File: src/rtl/l1state_array.sv
// L1 coherence-state array: one read port, masked multi-way write port,
// write-first bypass and a self-timed invalidation sweep.
module l1state_array #(
    parameter int                   NUM_SETS   = 64,
    parameter int                   NUM_WAYS   = 8,
    parameter int                   STATE_W    = 2,
    parameter logic [STATE_W-1:0]   INIT_STATE = '0,
    localparam int                  SET_W      = $clog2(NUM_SETS),
    localparam int                  ROW_W      = NUM_WAYS * STATE_W
) (
    input  logic                clk,
    input  logic                reset_n,
    input  logic                init_req,
    output logic                init_busy,
    input  logic                rd_en_mm1,
    input  logic [SET_W-1:0]    rd_set_mm1,
    input  logic                wr_en_mm1,
    input  logic [SET_W-1:0]    wr_set_mm1,
    input  logic [NUM_WAYS-1:0] wr_way_mask_mm1,
    input  logic [STATE_W-1:0]  wr_state_mm1,
    output logic [ROW_W-1:0]    rd_ways_mm2,
    output logic                rd_valid_mm2
);

    typedef enum logic {SWEEP, IDLE} state_t;

    state_t             state, state_nxt;
    logic [SET_W-1:0]   cnt, cnt_nxt;
    logic [ROW_W-1:0]   mem [NUM_SETS];
    logic [ROW_W-1:0]   rd_row;
    logic               idle, rd_go, wr_go;

    assign idle      = (state == IDLE);
    assign init_busy = ~idle;
    assign rd_go     = rd_en_mm1 & idle;
    assign wr_go     = wr_en_mm1 & idle;

    always_ff @(posedge clk or negedge reset_n) begin
        if (!reset_n) begin
            state <= SWEEP;
            cnt   <= '0;
        end else begin
            state <= state_nxt;
            cnt   <= cnt_nxt;
        end
    end

    always_comb begin
        state_nxt = state;
        cnt_nxt   = cnt;
        unique case (state)
            SWEEP: begin
                cnt_nxt = cnt + 1'b1;
                if (cnt == SET_W'(NUM_SETS - 1)) begin
                    state_nxt = IDLE;
                    cnt_nxt   = '0;
                end
            end
            IDLE: begin
                if (init_req) begin
                    state_nxt = SWEEP;
                    cnt_nxt   = '0;
                end
            end
            default: begin
                state_nxt = SWEEP;
                cnt_nxt   = '0;
            end
        endcase
    end

    // Storage is deliberately unreset; the sweep is its initialiser.
    always_ff @(posedge clk) begin
        if (!idle) begin
            mem[cnt] <= {NUM_WAYS{INIT_STATE}};
        end else if (wr_go) begin
            for (int w = 0; w < NUM_WAYS; w++) begin
                if (wr_way_mask_mm1[w])
                    mem[wr_set_mm1][w*STATE_W +: STATE_W] <= wr_state_mm1;
            end
        end
    end

    // Write-first: merge the same-cycle write into the read row.
    always_comb begin
        rd_row = mem[rd_set_mm1];
        if (wr_go && (wr_set_mm1 == rd_set_mm1)) begin
            for (int w = 0; w < NUM_WAYS; w++) begin
                if (wr_way_mask_mm1[w])
                    rd_row[w*STATE_W +: STATE_W] = wr_state_mm1;
            end
        end
    end

    always_ff @(posedge clk or negedge reset_n) begin
        if (!reset_n) begin
            rd_valid_mm2 <= 1'b0;
            rd_ways_mm2  <= '0;
        end else begin
            rd_valid_mm2 <= rd_go;
            if (rd_go)
                rd_ways_mm2 <= rd_row;
        end
    end

`ifdef ASSERT
    always @(posedge clk) begin
        if (reset_n) begin
            assert (!(init_busy && (rd_en_mm1 || wr_en_mm1)))
                else $error("rd/wr issued while init_busy");
            if (wr_en_mm1)
                assert (wr_way_mask_mm1 != '0)
                    else $warning("write with empty way mask");
        end
    end
`endif

endmodule
File: config.mk
export PLATFORM = ihp-sg13g2
export DESIGN_NAME = l1state_array
export DESIGN_NICKNAME = d
export VERILOG_FILES = /design/src/rtl/l1state_array.sv
export SDC_FILE = /design/constraint.sdc
export NUM_CORES = 1
export LEC_CHECK = 0
export BUFFER_PORTS_ARGS = -buffer_cell sg13g2_buf_2
export CAP_MARGIN = 0
export CELL_PAD_IN_SITES_DETAIL_PLACEMENT = 1
export CELL_PAD_IN_SITES_GLOBAL_PLACEMENT = 1
export CORE_ASPECT_RATIO = 0.9
export CORE_MARGIN = 24
export CORE_UTILIZATION = 44
export DETAILED_ROUTE_END_ITERATION = 8
export HOLD_SLACK_MARGIN = 0.06
export PLACE_DENSITY = 0.71
export SYNTH_ARGS = -nofsm -noshare
export SYNTH_HDL_FRONTEND = slang
export SYNTH_SLANG_ARGS = --single-unit
File: constraint.sdc
create_clock -name clk -period 1.6 [get_ports clk]
set_input_delay 0.08 -clock clk [delete_from_list [all_inputs] [get_ports clk]]
set_output_delay 0.08 -clock clk [all_outputs]
set_load 0.005 [all_outputs]
==> results by group <==
Layout
  • FF+latch area: 0.0513 mm²
  • Share of layout cells above drive strength 1: 22.7%
  • # fillers: 12,200
  • Diodes inserted: 0
  • Most common cell after layout, fill and taps aside: mux2_1
  • Multi-input logic area: 0.0401 mm²
  • Most frequent cells in the layout: mux2_1 (1,078), dfrbpq_1 (1,047), tiehi (1,024), nor2_2 (298), buf_8 (298)
  • Nets: 5,388
  • Final Instance Area: 0.120 mm²
  • Area growth syn-to-layout: 24.6%
  • Final Util: 55.6%

Synth
  • #FFs+latches synth: 1,048
  • Largest cells by area after synthesis: dfrbpq_1 (53%), mux2_1 (20%), mux4_1 (11%)
  • Avg Inst Size Synth: 25.5 µm²
  • Share of the yosys chip area belonging to registers: 53.3%
  • Cell area after synthesis: 0.0964 mm²
  • Synth Flop Type: dfrbpq_1
  • Mapped Cells: 3,783
  • Cell accounting for the most synthesized area: dfrbpq_1
  • Yosys warns: 1
  • Synth unique cells: 37
  • Top-area cell type share of the netlist area: 53.3%

Setup path
  • Startpoint Class: flip-flop
  • Critical path peak fanout: 8
  • CP arrival: 2150 ps
  • Critical Path, Cell by Cell: nand2_2 > a21oi_2 > buf_8 > buf_8 > mux2_2 > buf_8 > nand4_1 > buf_8 > buf_8 > nor2_2 > mux2_1
  • R2R Setup Slk: -230 ps
  • CP bufs+invs: 5
  • Cell mode on critical path: buf_8
  • Slowest cell on crit path: nand4_1
  • Cell family contributing the most delay on the critical path: buffers and inverters
  • Crit-path max cell delay: 250 ps
  • CP Class: reg -> reg
  • Req. time, crit path: 1920 ps
  • CP Capture Type: flip-flop

Clock tree
  • Num CTS Buffers: 180
  • Htree depth: 5
  • Clock sink count: 1,048
  • TritonCTS clock tree: built
  • Root Driver: buf_16
  • Max clock buf depth: 4
  • Clk Latency, worst-skew pair: 440 ps
  • Clock transition at path regs: 30 ps

Global routing
  • Initial antenna violation count: 6
  • Vias in the first global route: 36,400
  • First-pass GRT wire length: 312 mm
  • GRT Util Overall: 10.4%
  • Total grt overflow: 0
  • Pin count of the biggest net entering global routing: 17

STA
  • RSZ-0062 raised after global routing: true
  • Final Hold Fails: 0
  • Fin crit share: 115%
  • Tmin final: 1830 ps
  • Setup Viol. Count Final: 1,026
  • Worst rel slew slack: 87.3%
  • Slew at the pin with the worst max-slew slack: 319 ps
  • Max-slew violation count: 0
  • Worst Slack Setup Final: -233 ps
  • Max-fanout violation count: 1
  • Fmax: 0.546 GHz
  • Worst clock skew: 25.0 ps

Floorplan
  • DIE WIDTH: 541 µm
  • Initial core utilization: 44.6%
  • Tap cell count: 0
  • Core Box Area: 0.216 mm²
  • # IOs: 45
  • Die Y: 492 µm
  • Die area: 0.266 mm²
  • Std-Cell Rows: 116

Power
  • Sequential share of power: 52.3%
  • Int Power: 58,400 µW
  • PD cells: 597 mW/mm²
  • Combinational share of power: 12.8%
  • Switch share: 18.5%
  • Maximum vdd drop: 41.2 mV
  • Pleak: 6.55 µW
  • Sw power: 13,200 µW
  • Clk pwr share: 34.9%

Detailed routing
  • DR iter-0 viols: 1,477
  • Metal4 wire length: 4.03 mm
  • DRT Metal2 WL: 109 mm
  • DR pass1 iterations: 5
  • DRT antenna net count: 0
  • Mean routed wirelength per cell: 40.7 µm
  • Vias per std cell: 6.09
  • Total number of vias: 32,700
  • Drt drc: 0
  • Total Routed Length: 218 mm
  • WL Metal3: 105 mm

Placed design
  • Placed Area: 0.110 mm²
  • GPL Wtd Cong: 0.478
  • Half-perimeter wire length after placement: 166 mm
  • Buffers on Ports: 44

Outcome
  • Failing checks: fanout limit, setup timing
  • Status: finished, violations left

Hold path
  • Worst hold path type: in -> reg

Flow run
  • Maxcap violations: 0
==> cells by family after synthesis <==
family | after synthesis | synth area share [%]
AOI/OAI and AO/OA | 145 | 1.53
xor gates and xnor gates | 11 | 0.166
buffers and inverters | 430 | 5.67
DFF | 1048 | 53.3
muxes | 1368 | 31.5
other | 1 | 0.00753
and+or+nand+nor | 780 | 7.85
==> worst min-delay path: stages <==
cell	delay, ps
buf_2	70
buf_1	160
nand3_1	80
o21ai_1	60
a21oi_1	50
==> stage by stage <==
stage	power, µW	instances	setup TNS, ps	hold slack, ps	worst slack [ps]
global route	73400	5362	-150320	85.6	-236
CTS	71500	5324	-74470	65.8	-167
detailed placement	46100	5118	-150790	297	-530
finish	71700	5362	-87870	156	-233
floorplan	43600	4806	0	177	117
global placement	46000	5115	-118120	292	-222
==> per-layer routing <==
layer / GRT usage, % / up-vias / part of all wire (%)
Metal1: - / 16900 / -
Metal2: 23.5 / 15300 / 50
Metal3: 18.4 / 462 / 48
Metal4: 0.182 / 16 / 1.8
Metal5: 0 / - / 0.056
==> final timing paths <==
kind | start | cells past startpoint | endpoint
hold reg to reg | mem[28][6] | 1 | mem[28][6]
setup / recovery | idle | 11 | mem[51][1]
max in group asynchronous | reset_n | 3 | rd_ways_mm2[11]
setup reg to reg | idle | 11 | mem[51][1]
hold / removal | wr_way_mask_mm1[4] | 5 | rd_ways_mm2[9]
min in group asynchronous | reset_n | 2 | cnt[5]
==> layout make-up <==
| cell class | count | area share, % |
|---|---|---|
| flip-flops and latches | 1048 | 42.7 |
| multi-input cells | 2304 | 33.4 |
| repair buffers | 786 | 10.7 |
| clock buffers | 183 | 6.91 |
| tie cells | 1024 | 6.19 |
| inverters | 17 | 0.0770 |
==> timing repair <==
action,in CTS,in global routing
hold buffers,10,0
endpoints found under the setup margin,1030,1036
gates resized for setup,153,62
setup buffers,15,39
cloned,0,0
pin swaps,78,54
hold endpoints to repair,30,0
==> cell usage after synthesis, types with 7 or more instances <==
library cell	number
a21o_1	13
nand3_1	19
nand2b_1	27
mux2_1	1086
xor2_1	7
and2_1	17
buf_2	140
buf_4	96
nand2_2	137
nor3_1	9
dfrbpq_1	1048
mux4_1	279
nor2b_1	29
a221oi_1	13
nand4_1	49
o21ai_1	49
nand2_1	88
inv_1	17
nor2_2	176
buf_16	13
a21oi_1	50
nor2_1	186
nor4_2	20
buf_8	57
a22oi_1	19
and4_1	7
buf_1	107
==> flip-flops by register name (all words and copies together), names as in the netlist <==
signal / count
cnt: 6
idle: 1
mem: 1024
rd_valid_mm2: 1
rd_ways_mm2: 16
==> power by group through the flow <==
stage | Clock [µW] | Sequential, µW | Combinational [µW]
floorplan | 0 | 37400 | 6160
global placement | 0 | 37800 | 8190
detailed placement | 0 | 37800 | 8290
CTS | 25100 | 37500 | 8870
global route | 26100 | 37600 | 9690
finish | 25000 | 37500 | 9160
Power figures use the tool's default switching activity.
